**src/rtl/rgb_led_pkg.sv**
```systemverilog
// Shared types and constants for the soft-fade RGB LED driver.
package rgb_led_pkg;

  typedef enum logic [1:0] {
    CH_OFF,
    CH_RAMP_UP,
    CH_ON,
    CH_RAMP_DOWN
  } chan_state_e;

  localparam int NUM_CH = 3;
  localparam int CH_R   = 0;
  localparam int CH_G   = 1;
  localparam int CH_B   = 2;

  // The board's LED pins sink current, so a low pin means lit.
  localparam logic LED_LIT  = 1'b0;
  localparam logic LED_DARK = 1'b1;

  function automatic logic is_ramping(input chan_state_e s);
    return (s == CH_RAMP_UP) || (s == CH_RAMP_DOWN);
  endfunction

endpackage

```
**src/rtl/led_fade_chan.sv**
```systemverilog
// One colour channel: fade FSM, duty register, period-aligned duty shadow and PWM pin flop.
module led_fade_chan
  import rgb_led_pkg::*;
#(
  parameter int PWM_BITS = 8
) (
  input  logic                clk,
  input  logic                rst_n,
  input  logic [PWM_BITS-1:0] pwm_cnt_i,
  input  logic                pwm_wrap_i,
  input  logic                step_tick_i,
  input  logic                req_i,
  output logic                led_o,
  output logic [PWM_BITS-1:0] duty_o,
  output chan_state_e         state_o
);

  localparam logic [PWM_BITS-1:0] DUTY_MAX = '1;

  chan_state_e         state_q, state_d;
  logic [PWM_BITS-1:0] duty_q, duty_d;
  logic [PWM_BITS-1:0] shadow_q, shadow_d;
  logic                led_q, led_d;
  logic                lit;

  always_comb begin
    state_d = state_q;
    duty_d  = duty_q;
    case (state_q)
      CH_OFF:       if (req_i)  state_d = CH_RAMP_UP;
      CH_RAMP_UP:   if (!req_i) state_d = CH_RAMP_DOWN;
      CH_ON:        if (!req_i) state_d = CH_RAMP_DOWN;
      CH_RAMP_DOWN: if (req_i)  state_d = CH_RAMP_UP;
      default:      state_d = CH_OFF;
    endcase
    // A step coinciding with a reversal already moves in the new direction.
    if (step_tick_i) begin
      if (state_d == CH_RAMP_UP && duty_q != DUTY_MAX) begin
        duty_d = duty_q + 1'b1;
      end else if (state_d == CH_RAMP_DOWN && duty_q != '0) begin
        duty_d = duty_q - 1'b1;
      end
    end
    if (state_d == CH_RAMP_UP && duty_d == DUTY_MAX) begin
      state_d = CH_ON;
    end else if (state_d == CH_RAMP_DOWN && duty_d == '0) begin
      state_d = CH_OFF;
    end
  end

  // Comparator sees a duty that only changes at period boundaries.
  always_comb begin
    shadow_d = pwm_wrap_i ? duty_q : shadow_q;
    lit      = (duty_q == DUTY_MAX) || (pwm_cnt_i < shadow_q);
    led_d    = lit ? LED_LIT : LED_DARK;
  end

  always_ff @(posedge clk or negedge rst_n) begin
    if (!rst_n) begin
      state_q  <= CH_OFF;
      duty_q   <= '0;
      shadow_q <= '0;
      led_q    <= LED_DARK;
    end else begin
      state_q  <= state_d;
      duty_q   <= duty_d;
      shadow_q <= shadow_d;
      led_q    <= led_d;
    end
  end

  assign led_o   = led_q;
  assign duty_o  = duty_q;
  assign state_o = state_q;

endmodule

```
**src/rtl/rgb_led_fader.sv**
```systemverilog
// Soft-fade RGB LED driver: shared PWM counter and step prescaler feeding three fade channels.
module rgb_led_fader
  import rgb_led_pkg::*;
#(
  parameter int CLK_HZ      = 12_000_000,
  parameter int PWM_BITS    = 8,
  parameter int STEP_CYCLES = 23_529
) (
  input  logic                clk,
  input  logic                rst_n,
  input  logic                req_r,
  input  logic                req_g,
  input  logic                req_b,
  output logic                LED_R,
  output logic                LED_G,
  output logic                LED_B,
  output logic [PWM_BITS-1:0] level_r,
  output logic [PWM_BITS-1:0] level_g,
  output logic [PWM_BITS-1:0] level_b,
  output logic [2:0]          busy
);

  // Degenerate settings collapse to a one-cycle step instead of an illegal prescaler.
  localparam int STEP_N  = (CLK_HZ > 0 && STEP_CYCLES > 0) ? STEP_CYCLES : 1;
  localparam int PRESC_W = (STEP_N > 1) ? $clog2(STEP_N) : 1;
  localparam logic [PRESC_W-1:0] PRESC_LAST = PRESC_W'(STEP_N - 1);

  logic [PWM_BITS-1:0] pwm_cnt_q, pwm_cnt_d;
  logic                pwm_wrap;
  logic [PRESC_W-1:0]  presc_q, presc_d;
  logic                step_tick;

  always_comb begin
    pwm_wrap  = (pwm_cnt_q == '1);
    pwm_cnt_d = pwm_cnt_q + 1'b1;
    step_tick = (presc_q == PRESC_LAST);
    presc_d   = step_tick ? '0 : presc_q + 1'b1;
  end

  always_ff @(posedge clk or negedge rst_n) begin
    if (!rst_n) begin
      pwm_cnt_q <= '0;
      presc_q   <= '0;
    end else begin
      pwm_cnt_q <= pwm_cnt_d;
      presc_q   <= presc_d;
    end
  end

  logic [NUM_CH-1:0]   req_v;
  logic [NUM_CH-1:0]   led_v;
  logic [PWM_BITS-1:0] duty_v  [NUM_CH];
  chan_state_e         state_v [NUM_CH];

  assign req_v[CH_R] = req_r;
  assign req_v[CH_G] = req_g;
  assign req_v[CH_B] = req_b;

  for (genvar c = 0; c < NUM_CH; c++) begin : g_chan
    led_fade_chan #(
      .PWM_BITS(PWM_BITS)
    ) u_chan (
      .clk        (clk),
      .rst_n      (rst_n),
      .pwm_cnt_i  (pwm_cnt_q),
      .pwm_wrap_i (pwm_wrap),
      .step_tick_i(step_tick),
      .req_i      (req_v[c]),
      .led_o      (led_v[c]),
      .duty_o     (duty_v[c]),
      .state_o    (state_v[c])
    );
    // state_v is a flop output, so busy settles one cycle after the change.
    assign busy[c] = is_ramping(state_v[c]);
  end

  assign LED_R   = led_v[CH_R];
  assign LED_G   = led_v[CH_G];
  assign LED_B   = led_v[CH_B];
  assign level_r = duty_v[CH_R];
  assign level_g = duty_v[CH_G];
  assign level_b = duty_v[CH_B];

endmodule

```
**config.mk**
```make
export PLATFORM = ihp-sg13g2
export DESIGN_NAME = rgb_led_fader
export DESIGN_NICKNAME = d
export VERILOG_FILES = /design/src/rtl/rgb_led_pkg.sv /design/src/rtl/led_fade_chan.sv /design/src/rtl/rgb_led_fader.sv
export SDC_FILE = /design/constraint.sdc
export NUM_CORES = 1
export LEC_CHECK = 0
export ABC_AREA = 0
export BUFFER_PORTS_ARGS = -buffer_cell sg13g2_buf_2
export CAP_MARGIN = 20
export CORE_MARGIN = 20
export CORE_UTILIZATION = 40
export CTS_BUF_LIST = sg13g2_buf_4 sg13g2_buf_8 sg13g2_buf_16
export DETAILED_ROUTE_END_ITERATION = 6
export SYNTH_ARGS = -nofsm -noshare
export SYNTH_HDL_FRONTEND = slang
export SYNTH_SLANG_ARGS = --single-unit
```
**constraint.sdc**
```tcl
create_clock -name clk -period 1.77 [get_ports clk]
set_input_delay 0.177 -clock clk [delete_from_list [all_inputs] [get_ports clk]]
set_output_delay 0.177 -clock clk [all_outputs]
set_load 0.005 [all_outputs]
```
## Word level (Yosys, flattened, before mapping)

Index checks and enable logic that the tools add are counted.

| operators by class | value |
|---|---|
| add/subtract/negate cells | 8 |
| magnitude comparators | 3 |
| equality and inequality tests | 26 |
| multiplexer cells | 28 |
| reduce and logical (&&, ||, !) cells | 33 |

Operators with widths:

| cell | number |
|---|---|
| two-way mux 8 bit | 9 |
| equality test 8 bit (second input constant) | 7 |
| adder 8 x 1 -> 8 bit (second input constant) | 4 |
| zero test 8 bit | 3 |
| less-than comparator 8 bit | 3 |
| two-way mux 2 bit | 12 |
| inequality test 8 bit (second input constant) | 3 |
| nonzero test 8 bit | 3 |
| subtractor 8 x 1 -> 8 bit (second input constant) | 3 |
| equality test 2 bit (second input constant) | 9 |
| adder 15 x 1 -> 15 bit (second input constant) | 1 |
| equality test 15 bit (second input constant) | 1 |
| two-way mux 15 bit | 1 |
| equality test 2 x 1 -> 1 bit (second input constant) | 6 |
| logical AND 1 bit | 12 |
| one-hot mux 2 bit (2 select lines) | 3 |
| OR reduction 2 bit | 6 |
| zero test 2 bit | 3 |
| logical OR 1 bit | 6 |
| two-way mux 1 bit | 3 |

| storage, ports and cells | value |
|---|---|
| flip-flop bits (word level) | 80 |
| word-level logic and storage cells | 112 |

## Depth between registers and ports, before layout

Gate-level depths: netlist of the first run.

| depth | value |
|---|---|
| word-level depth | 12 |
| depth in mapped cells | 11 |
| gate-level depth less buffers | 8 |

## By module

Synthesis of the first run repeated with hierarchy kept, for this count alone.

| unflattened totals | value |
|---|---|
| cells, all modules | 560 |
| area total of the unflattened synthesis | 8,921.2 um2 |

By module, submodules not included:

| module | instances | cells each | area an instance (um2) | seq. area each (um2) |
|---|---|---|---|---|
| led_fade_chan | 3 | 153 | 2,324.2 | 930.8 |
| rgb_led_fader | 1 | 101 | 1,948.7 | 1,126.7 |

## Least setup slack after synthesis of the first run

Ideal clock, no wire load.

| timing path | value |
|---|---|
| kind | register to register |
| start | register g_chan[2].u_chan.duty_q[0] |
| end | register g_chan[2].u_chan.state_q[1] |
| setup time | 116 ps |
| arrival time | 1,370 ps |
| setup slack | 284 ps |
| cell stages (with the launch flop) | 12 |
| path buffers | 3 |
| clock period less this slack | 1,486 ps |
| path through | dfrbpq_1 > buf_16 > and4_1 > buf_4 > a221oi_1 > buf_2 > nand4_1 > a21oi_2 > xor2_1 > nand4_1 > o21ai_1 > and2_1 |

| between the ends | value |
|---|---|
| cells in the longest elaborated chain, start to end | 9 |
| elaborated cells between the ends (all ways) | 15 |

RTL lines:

| item | RTL line | text |
|---|---|---|
| from (decl) | led_fade_chan.sv:21 | `logic [PWM_BITS-1:0] duty_q, duty_d;` |
| from (signal assigned) | led_fade_chan.sv:66 | `duty_q <= duty_d;` |
| branches (longest 3 deep; another with subtractor 8 x 1 -> 8 bit) | -- |  |
| two-way mux 8 bit (*) | led_fade_chan.sv:38 | `if (state_d == CH_RAMP_UP && duty_q != DUTY_MAX) begin` |
| two-way mux 8 bit (*) | led_fade_chan.sv:37 | `if (step_tick_i) begin` |
| named net g_chan[2].u_chan.duty_d[3] | led_fade_chan.sv:21 |  |
| zero test 8 bit | led_fade_chan.sv:46 | `end else if (state_d == CH_RAMP_DOWN && duty_d == '0) begin` |
| logical AND 1 bit | led_fade_chan.sv:46 |  |
| two-way mux 2 bit | led_fade_chan.sv:46 |  |
| two-way mux 2 bit (*) | led_fade_chan.sv:44 | `if (state_d == CH_RAMP_UP && duty_d == DUTY_MAX) begin` |
| named net g_chan[2].u_chan.state_d[1] | led_fade_chan.sv:20 | `chan_state_e state_q, state_d;` |
| to (signal assigned) | led_fade_chan.sv:65 | `state_q <= state_d;` |
| to (decl) | led_fade_chan.sv:20 |  |

Mark *: on every way through the listed nets, which the timed path passes.
A chain may end at the register's enable or synchronous reset.

## Final worst setup path of the first run

| timing path | value |
|---|---|
| start | register presc_q[11] |
| end | register g_chan[0].u_chan.state_q[1] |

| between the ends | value |
|---|---|
| cells in the longest elaborated chain, start to end | 6 |
| elaborated cells between the ends (all ways) | 8 |

RTL lines:

| item | RTL line | text |
|---|---|---|
| from (decl) | rgb_led_fader.sv:30 | `logic [PRESC_W-1:0] presc_q, presc_d;` |
| from (signal assigned) | rgb_led_fader.sv:46 | `presc_q <= presc_d;` |
| equality test 15 bit (*) | rgb_led_fader.sv:36 | `step_tick = (presc_q == PRESC_LAST);` |
| two-way mux 8 bit (*) | led_fade_chan.sv:37 |  |
| named net g_chan[0].u_chan.duty_d[4] | led_fade_chan.sv:21 |  |
| zero test 8 bit | led_fade_chan.sv:46 |  |
| logical AND 1 bit | led_fade_chan.sv:46 |  |
| two-way mux 2 bit | led_fade_chan.sv:46 |  |
| two-way mux 2 bit (*) | led_fade_chan.sv:44 |  |
| named net g_chan[0].u_chan.state_d[1] | led_fade_chan.sv:20 |  |
| to (signal assigned) | led_fade_chan.sv:65 |  |
| to (decl) | led_fade_chan.sv:20 |  |

The timed path passes the listed nets; every way through them passes the cells marked *.

==> results.json, run 1 <==
{
  "taps": 0,
  "totalWireLength_um": 16100,
  "ant_nets": 0,
  "regToRegStartpoint": "presc_q[11]$_DFF_PN0_",
  "start_util_pct": 41.4,
  "cp-startpoint": "presc_q[11]$_DFF_PN0_",
  "netlist_top_cells_count": "80 x dfrbpq_1, 43 x nor2_1, 38 x inv_1",
  "post-synth-top-count-cell": "dfrbpq_1",
  "grtUsagemetal4_pct": 0.112,
  "first_global_vias": 4116,
  "synth.area.top_cells": "dfrbpq_1 44%, mux2_1 3.9%, xnor2_1 3.6%",
  "seq_area_frac_synth_pct": 44.4,
  "grtUsagemetal3_pct": 9.84,
  "fin_crit_sh_pct": 94.3,
  "max_freq_mhz": 599,
  "dpl.cell_count": 591,
  "hp-class": "in -> async",
  "endpoint": "g_chan[0].u_chan.state_o[1]$_DFF_PN0_",
  "crit_path_start_kind": "register",
  "cts_tree": "done",
  "crit_family": "simple AND/OR/NAND/NOR gates",
  "drive_gt1_share_pct": 11.9,
  "crit_type": "reg -> reg",
  "port_buffers": 34,
  "dp_hpwl_um": 12100,
  "dieArea_sq_um": 35500,
  "synth_area_per_cell_sq_um": 16.1,
  "slew_violations": 0,
  "drt_iter0_drc": 307,
  "yosysUniqueCellTypes": 34,
  "metal2_length_um": 8410,
  "drv_fanout": 1,
  "cp_slowest_stage_delay_ns": 0.25,
  "clock_skew_ns": 0.00308,
  "ios": 35,
  "h-tree-depth": 4,
  "holdWs_ns": 0.142,
  "clock_latency_ns": 0.29,
  "dr.pass1.iters": 4,
  "die_width_um": 189,
  "metal3WireLength_um": 7260,
  "violations": "fanout limit",
  "fin_crit_ns": 1.67,
  "instances_no_fill": 616,
  "ys_ff_latch": 80,
  "cts-root-buf": "buf_8",
  "synthDominantCellAreaShare_pct": 44.4,
  "syn_area_sq_um": 8820,
  "tightest_slew_ns": 0.285,
  "endpoint_kind": "register",
  "metal2_usage_pct": 14.9,
  "ff2ff_path_depth": 10,
  "crit_chain": "nand2_1 -> nor4_2 -> nand3_1 -> buf_4 -> buf_2 -> nand2_1 -> nand4_1 -> nor4_2 -> nand4_1 -> a21o_1",
  "final-setup-viol-count": 0,
  "slew-limit-headroom_pct": 88.6,
  "std_cell_rows": 38,
  "syn_nets": 553,
  "grt_pass1_wl_um": 25600,
  "leakage_nw": 772,
  "via_per_inst": 6.63,
  "postSynthCellCount": 548,
  "gp_congestion": 0.483,
  "cts-hold-fix-buffers": 0,
  "grt_max_degree": 17,
  "grt_usage_pct": 6.06,
  "clk_pin_slew_ns": 0.03,
  "ys_warn_count": 1,
  "dr_wl_metal4_um": 400,
  "cp_slowest_cell": "dfrbpq_1",
  "crit_path_max_fanout": 8,
  "finalHoldViolations": 0,
  "fin_nets": 623,
  "gr-total-overflow": 0,
  "drc_errors": 0,
  "clock_sinks": 80,
  "cts_made_buffers": 17,
  "yosysTopAreaCell": "dfrbpq_1",
  "antenna_found_initial": 0,
  "ir_drop_mv": 4.29,
  "clockBufferDepth": 2,
  "critical_path_arrival_ns": 1.85,
  "synth_flop_cell": "dfrbpq_1",
  "worstPathRequired_ns": 1.95,
  "status": "finished with violations",
  "core_area_sq_um": 21300,
  "chipHeight_um": 189,
  "num_vias": 4083,
  "worst_r2r_endpoint": "g_chan[0].u_chan.state_o[1]$_DFF_PN0_",
  "path_buf_inv": 2,
  "antenna_cells": 0,
  "reg2reg_setup_slack_ns": 0.10,
  "flow.area_growth_from_synthesis_pct": 11.6,
  "max_cap_violations": 0,
  "wire_per_inst_um": 26.1,
  "path_depth": 10,
  "busiest_layer": "Metal2",
  "p_per_area_nw_per_um2": 448
}
-- sequential cells by signal, summed over array words and instances (netlist names) --
register	flops
pwm_cnt_q	8
g_chan.u_chan.led_o	3
presc_q	15
g_chan.u_chan.state_o	6
g_chan.u_chan.duty_o	24
g_chan.u_chan.shadow_q	24
-- worst register-to-register path, stage delays in order, from the launching register on --
cell and delay [ns]:
dfrbpq_1 0.25, nand2_1 0.09, nor4_2 0.15, nand3_1 0.12
buf_4 0.12, buf_2 0.11, nand2_1 0.07, nand4_1 0.20
nor4_2 0.20, nand4_1 0.13, a21o_1 0.13
-- power by group --
part / internal [mW] / total (mW) / switching [mW]
logic: 0.0284 / 0.0884 / 0.0599
registers: 2.40 / 2.41 / 0.00658
clock network: 1.35 / 1.92 / 0.568
total: 3.78 / 4.42 / 0.635
-- per-stage QoR --
step | utilization, % | setup slack [ns] | setup TNS (ns) | area (sq um) | total power [mW]
after floorplan | - | 0.284 | 0 | 8820 | 2.48
after global placement | 42.2 | 0.138 | 0 | 8990 | 2.51
after detailed placement | 42.2 | 0.0685 | 0 | 8990 | 2.52
after CTS | 45.7 | 0.0742 | 0 | 9740 | 4.44
after global routing | 46.2 | -0.0287 | -0.0341 | 9850 | 4.52
final | 46.2 | 0.101 | 0 | 9850 | 4.42
-- layout by cell type (no fill, tap or decap), drive strengths merged --
| master | instances |
|---|---|
| a21o | 11 |
| a21oi | 27 |
| a221oi | 12 |
| a22oi | 16 |
| and2 | 13 |
| and3 | 11 |
| and4 | 12 |
| buf | 117 |
| dfrbpq | 80 |
| inv | 38 |
| mux2 | 19 |
| nand2 | 34 |
| nand2b | 17 |
| nand3 | 21 |
| nand3b | 4 |
| nand4 | 20 |
| nor2 | 43 |
| nor2b | 9 |
| nor3 | 13 |
| nor4 | 18 |
| o21ai | 28 |
| or2 | 9 |
| or3 | 5 |
| or4 | 3 |
| xnor2 | 22 |
| xor2 | 14 |
-- cell type report --
cell class	instances	area, sq um
fillers	1249	11500
multi-input cells	381	4160
inverters	38	207
repair buffers	100	815
flip-flops and latches	80	3920
clock buffers	17	749
-- worst min-delay path by stage --
stage	start	slack [ns]	endpoint
after detailed placement	pwm_cnt_q[6]$_DFF_PN0_	0.28	pwm_cnt_q[6]$_DFF_PN0_
final	rst_n	0.14	pwm_cnt_q[5]$_DFF_PN0_
after floorplan	pwm_cnt_q[6]$_DFF_PN0_	0.26	pwm_cnt_q[6]$_DFF_PN0_
after global routing	rst_n	0.13	pwm_cnt_q[5]$_DFF_PN0_
after global placement	pwm_cnt_q[6]$_DFF_PN0_	0.27	pwm_cnt_q[6]$_DFF_PN0_
after CTS	rst_n	0.13	pwm_cnt_q[5]$_DFF_PN0_
-- kinds of logic after synthesis --
kind of cell | count (synthesis) | synth area share, %
compound gates | 94 | 11.2
xor+xnor | 36 | 5.92
buf+inv | 87 | 8.82
flops | 80 | 44.4
mux | 19 | 3.91
simple gates | 232 | 25.7
-- routing by layer --
metal	up-vias	share of wire (%)
Metal1	2112	-
Metal2	1886	52
Metal3	85	45
Metal4	0	2.5
Metal5	-	0
-- what timing repair did --
| action | CTS | global route |
|---|---|---|
| setup endpoints to repair | 0 | 5 |
| gates resized for setup | 0 | 4 |
| setup buffers | 0 | 8 |
No activity file was read; power rests on OpenSTA's default activity.
==> inputs of run 2 (changes only) <==
- clock period: 1.77 -> 1.85 ns (I/O delays scaled with it)
==> run 2 against run 1 <==
The run still ends with fanout limit unresolved. Critical path depth unchanged. Worst hold slack better by 0.040 ns. Fmax fell by 3.1%. Clock skew rose by 0.0020 ns. Via count up 1.3%. Final cell count decreased by 1.1%. Global-route usage hardly changed. Sequential power is 5% lower. Flip-flop and latch count stayed put.
==> results.json, run 2 (synthesis gave the netlist of run 1 again) <==
{
  "tns_ns": 0,
  "hold_start": "req_r",
  "first_global_vias": 4027,
  "dieArea_sq_um": 35500,
  "max_cap_violations": 0,
  "flow.area_growth_from_synthesis_pct": 10.6,
  "drv_fanout": 1,
  "drc_errors": 0,
  "final_util_pct": 45.8,
  "cts-hold-fix-buffers": 0,
  "layout_common_cells": "80 x dfrbpq_1, 55 x buf_1, 43 x nor2_1, 38 x inv_1, 36 x buf_2",
  "cp_slowest_cell": "dfrbpq_1",
  "cts-root-buf": "buf_8",
  "fillerInstances": 1270,
  "ir_drop_mv": 6.65,
  "hp-class": "in -> reg",
  "ios": 35,
  "max_freq_mhz": 581,
  "slew-limit-headroom_pct": 88.4,
  "leakage_nw": 773,
  "status": "finished with violations",
  "gp_congestion": 0.486,
  "core_area_sq_um": 21300,
  "cts_tree": "done",
  "p_per_area_nw_per_um2": 435,
  "antenna_found_initial": 0,
  "grt_pass1_wl_um": 25300,
  "power_mw": 4.24,
  "fin_crit_sh_pct": 93.1,
  "dp_hpwl_um": 12200,
  "drt_iter0_drc": 251,
  "dpl.cell_count": 584,
  "cp_slowest_stage_delay_ns": 0.23,
  "antenna_cells": 0,
  "taps": 0,
  "via_per_inst": 6.79,
  "fin_crit_ns": 1.72,
  "fin_nets": 616,
  "regToRegStartpoint": "g_chan[0].u_chan.duty_o[3]$_DFF_PN0_",
  "die_width_um": 189,
  "clk_pin_slew_ns": 0.03,
  "clock_latency_ns": 0.30,
  "holdWs_ns": 0.182,
  "drive_gt1_share_pct": 10.7,
  "grt_usage_pct": 6.07,
  "port_buffers": 34,
  "cts_made_buffers": 17,
  "ant_nets": 0,
  "crit_path_max_fanout": 5,
  "h-tree-depth": 4,
  "tightest_slew_ns": 0.290,
  "wire_per_inst_um": 26.2,
  "critical_path_arrival_ns": 1.90,
  "crit_path_start_kind": "register",
  "clock_skew_ns": 0.00504,
  "violations": "fanout limit",
  "endpoint_kind": "register",
  "instances_no_fill": 609,
  "num_vias": 4138,
  "gr-total-overflow": 0,
  "clock_sinks": 80,
  "crit_chain": "buf_1 -> and3_1 -> nand4_1 -> nand2_1 -> a21oi_1 -> xor2_1 -> buf_1 -> nor4_2 -> nand4_1 -> a21o_1",
  "dr.pass1.iters": 4,
  "totalWireLength_um": 15900,
  "start_util_pct": 41.4,
  "rsz0062_at_grt": "false",
  "finalHoldViolations": 0,
  "chipHeight_um": 189,
  "cp-startpoint": "g_chan[0].u_chan.duty_o[3]$_DFF_PN0_",
  "grt_max_degree": 17,
  "worstPathRequired_ns": 2.03,
  "final_common_cell": "dfrbpq_1",
  "slew_violations": 0,
  "std_cell_rows": 38,
  "final-setup-viol-count": 0,
  "crit_type": "reg -> reg",
  "clockBufferDepth": 2
}
[run 2: cell count changes in the layout (fill, tap and decap cells not counted)]
cell and change:
buf_2 -5, nor4_1 +3, nor4_2 -3, buf_1 -2
[run 2: power breakdown]
part           total (mW)  switching, mW  internal [mW]
Combinational      0.0867         0.0589         0.0278
Sequential           2.30        0.00610           2.30
Clock                1.85          0.559           1.29
Total                4.24          0.624           3.62
[run 2: per-stage QoR]
stage | area (sq um) | setup WS [ns]
2_1_floorplan | 8820 | 0.364
3_3_place_gp | 8940 | 0.172
3_5_place_dp | 8940 | 0.0866
4_1_cts | 9690 | 0.0721
5_1_grt | 9750 | 0.000337
6_report | 9750 | 0.128
[run 2: timing repair]
action | 4_1_cts | 5_1_grt
endpoints found under the setup margin | 0 | 5
gates resized for setup | 0 | 1
hold endpoints to repair | 0 | 0
setup buffers | 0 | 8
[run 2: path summary, 6_finish.rpt]
path                                                            endpoint  slack [ns]  depth (start not counted)
worst min-delay path               g_chan[0].u_chan.state_o[0]$_DFF_PN0_        0.18                          4
worst max register to register     g_chan[0].u_chan.state_o[1]$_DFF_PN0_        0.13                         10
worst min register to register                    pwm_cnt_q[6]$_DFF_PN0_        0.30                          1
worst max-delay path               g_chan[0].u_chan.state_o[1]$_DFF_PN0_        0.13                         10
max in group asynchronous           g_chan[0].u_chan.duty_o[6]$_DFF_PN0_        1.24                          3
min in group asynchronous       g_chan[1].u_chan.shadow_q[0]$_DFFE_PN0P_        0.28                          2
[run 2: layer usage]
metal   part of all wire [%]  wire length, um  GRT usage, %
Metal2                    51             8160          14.9
Metal4                   2.3              363        0.0499
Metal3                    46             7410          9.90
Metal5                     0                0             0
[run 2: layout make-up]
type | instances | area, sq um | area share, %
Multi-Input combinational cell | 381 | 4120 | 42.3
Sequential cell | 80 | 3920 | 40.2
Timing Repair Buffer | 93 | 755 | 7.74
Clock buffer | 17 | 749 | 7.68
Inverter | 38 | 207 | 2.12
[run 2: critical path: cells and delay by family (launching register included)]
kind	cells	cell delay [ns]
compound gates	2	0.26
xor+xnor	1	0.15
buf+inv	2	0.25
flops	1	0.23
simple gates	5	0.71
==> inputs of run 3 (changes only) <==
- clock period: 1.85 -> 1.57 ns (I/O delays scaled with it)
==> run 3 against run 2 <==
Sequential share of layout area shrank 2.4 points. Largest power group unchanged. The flow finishes with violations (fanout limit, setup timing). Core utilization up 3.1 points. Worst setup slack lost 0.16 ns. Clock power is 17% higher. Worst hold slack worse by 0.093 ns. Global-route usage increased by 0.23 points. Wire length up 6.1%. Via count is 4.2% higher. Fmax is 7.5% higher. Count of clock-buffer cells in the layout stayed put. Total power increased by 18%. Non-clock buffer count up 64.
==> results.json, run 3 (synthesis gave the netlist of run 1 again) <==
{
  "cts-root-buf": "buf_8",
  "pwr-share-clk_pct": 43.4,
  "grt_pass1_wl_um": 26600,
  "cts-hold-fix-buffers": 0,
  "first_global_vias": 4316,
  "busiest_layer": "Metal2",
  "crit_type": "reg -> reg",
  "cp_slowest_stage_delay_ns": 0.25,
  "antenna_cells": 0,
  "max_freq_mhz": 624,
  "rsz0062_at_grt": "true",
  "drive_gt1_share_pct": 14.4,
  "via_per_inst": 6.41,
  "violations": "fanout limit, setup timing",
  "clock_latency_ns": 0.30,
  "final-setup-viol-count": 2,
  "cp_slowest_cell": "and3_2",
  "leakage_nw": 744,
  "p_comb_share_pct": 2.1,
  "max_cap_violations": 0,
  "core_area_sq_um": 21300,
  "dr.pass1.iters": 4,
  "p_int_mw": 4.27,
  "grtUsagemetal4_pct": 0.162,
  "wire_per_inst_um": 25.1,
  "fillerInstances": 1225,
  "instances_no_fill": 673,
  "ant_nets": 0,
  "crit_chain": "nand2_2 -> nor4_2 -> and3_2 -> buf_2 -> nand2_1 -> a221oi_1 -> xnor2_1 -> nand4_1 -> a21o_1",
  "dieArea_sq_um": 35500,
  "final_common_cell": "buf_1",
  "clock_sinks": 80,
  "grt_max_degree": 17,
  "totalWireLength_um": 16900,
  "endpoint_kind": "register",
  "num_vias": 4311,
  "path_buf_inv": 1,
  "drc_errors": 0,
  "slew_violations": 0,
  "p_sw_share_pct": 14.4,
  "std_cell_rows": 38,
  "start_util_pct": 41.4,
  "cts_made_buffers": 17,
  "crit_path_max_fanout": 5,
  "flow.area_growth_from_synthesis_pct": 18.0,
  "drv_fanout": 1,
  "antenna_found_initial": 0,
  "p_per_area_nw_per_um2": 479,
  "clockBufferDepth": 2,
  "ir_drop_mv": 3.46,
  "crit_family": "simple AND/OR/NAND/NOR gates",
  "port_buffers": 34,
  "h-tree-depth": 4,
  "ff_latch_area_sq_um": 3930,
  "hp-class": "in -> async",
  "dpl.cell_count": 628,
  "power_mw": 4.99,
  "fin_crit_sh_pct": 102,
  "finalWorstSetupSlack_ns": -0.0319,
  "holdWs_ns": 0.0888,
  "taps": 0,
  "switching_power_mw": 0.719,
  "tns_ns": -0.0425,
  "fin_nets": 680,
  "clk_pin_slew_ns": 0.03,
  "metal2_usage_pct": 15.3,
  "finalHoldViolations": 0,
  "drt_iter0_drc": 231,
  "p_seq_share_pct": 54.5,
  "cts_tree": "done",
  "grtUsagemetal3_pct": 10.3,
  "clock_skew_ns": 0.0134,
  "status": "finished with violations",
  "dp_hpwl_um": 12800,
  "grt_usage_pct": 6.30,
  "multi_input_area_sq_um": 4220,
  "layout_common_cells": "108 x buf_1, 73 x dfrbpq_1, 43 x buf_2, 42 x nor2_1, 38 x inv_1",
  "crit_path_start_kind": "register",
  "critical_path_arrival_ns": 1.78,
  "worstPathRequired_ns": 1.75,
  "gp_congestion": 0.486,
  "slew-limit-headroom_pct": 89.3,
  "die_width_um": 189,
  "ios": 35,
  "gr-total-overflow": 0,
  "fin_crit_ns": 1.60,
  "chipHeight_um": 189,
  "tightest_slew_ns": 0.268
}
run 3: cell count changes in the layout (fill, tap and decap cells not counted), sizes merged:
cell	change
buf	+64
run 3: area by class of cell:
class                           instances  share of cell area, %
Clock buffer                           17                   7.20
Inverter                               38                   1.99
Multi-Input combinational cell        381                   40.5
Sequential cell                        80                   37.8
Timing Repair Buffer                  157                   12.5
run 3: repair_timing:
| item | in CTS | in global routing |
|---|---|---|
| hold endpoints to repair | 0 | 0 |
| gates cloned | 0 | 0 |
| setup endpoints to repair | 5 | 9 |
| pin swaps | 6 | 24 |
| gates resized for setup | 6 | 24 |
| setup buffers | 6 | 23 |
run 3: stage by stage:
step	instance area [sq um]	setup WS [ns]	utilization [%]
4_1_cts	10100	-0.00498	47.5
3_5_place_dp	9290	-0.0860	43.6
5_1_grt	10400	-0.173	48.9
3_3_place_gp	9290	-0.00718	43.6
6_report	10400	-0.0319	48.9
2_1_floorplan	8820	0.0841	-
run 3: routing by layer:
| metal | share of wire (%) | up-vias | routed length (um) |
|---|---|---|---|
| Metal2 | 51 | 1945 | 8660 |
| Metal5 | 0 | - | 0 |
| Metal1 | - | 2224 | - |
| Metal4 | 4.1 | 0 | 685 |
| Metal3 | 45 | 142 | 7560 |
run 3: power by group through the flow:
| stage | clock network [mW] | registers (mW) | logic (mW) |
|---|---|---|---|
| global route | 2.28 | 2.71 | 0.119 |
| CTS | 2.19 | 2.71 | 0.104 |
| floorplan | 0 | 2.74 | 0.0574 |
| detailed placement | 0 | 2.74 | 0.103 |
| global placement | 0 | 2.74 | 0.101 |
| finish | 2.16 | 2.72 | 0.107 |
run 3: worst reg2reg max path, stage by stage, from the launching register on:
cell and delay [ns]:
dfrbpq_2 0.21, nand2_2 0.06, nor4_2 0.19, and3_2 0.25
buf_2 0.12, nand2_1 0.05, a221oi_1 0.12, xnor2_1 0.22
nand4_1 0.13, a21o_1 0.14
run 3: final timing paths:
kind                                         from                                       end  slack (ns)  cells past startpoint
max in group asynchronous                   rst_n                      presc_q[1]$_DFF_PN0_        0.95                      3
setup reg to reg            presc_q[12]$_DFF_PN0_     g_chan[0].u_chan.state_o[1]$_DFF_PN0_       -0.03                      9
setup / recovery            presc_q[12]$_DFF_PN0_     g_chan[0].u_chan.state_o[1]$_DFF_PN0_       -0.03                      9
min in group clk                            req_g     g_chan[1].u_chan.state_o[0]$_DFF_PN0_        0.17                      3
hold reg to reg            pwm_cnt_q[6]$_DFF_PN0_                    pwm_cnt_q[6]$_DFF_PN0_        0.29                      1
hold / removal                              rst_n  g_chan[0].u_chan.shadow_q[5]$_DFFE_PN0P_        0.09                      1
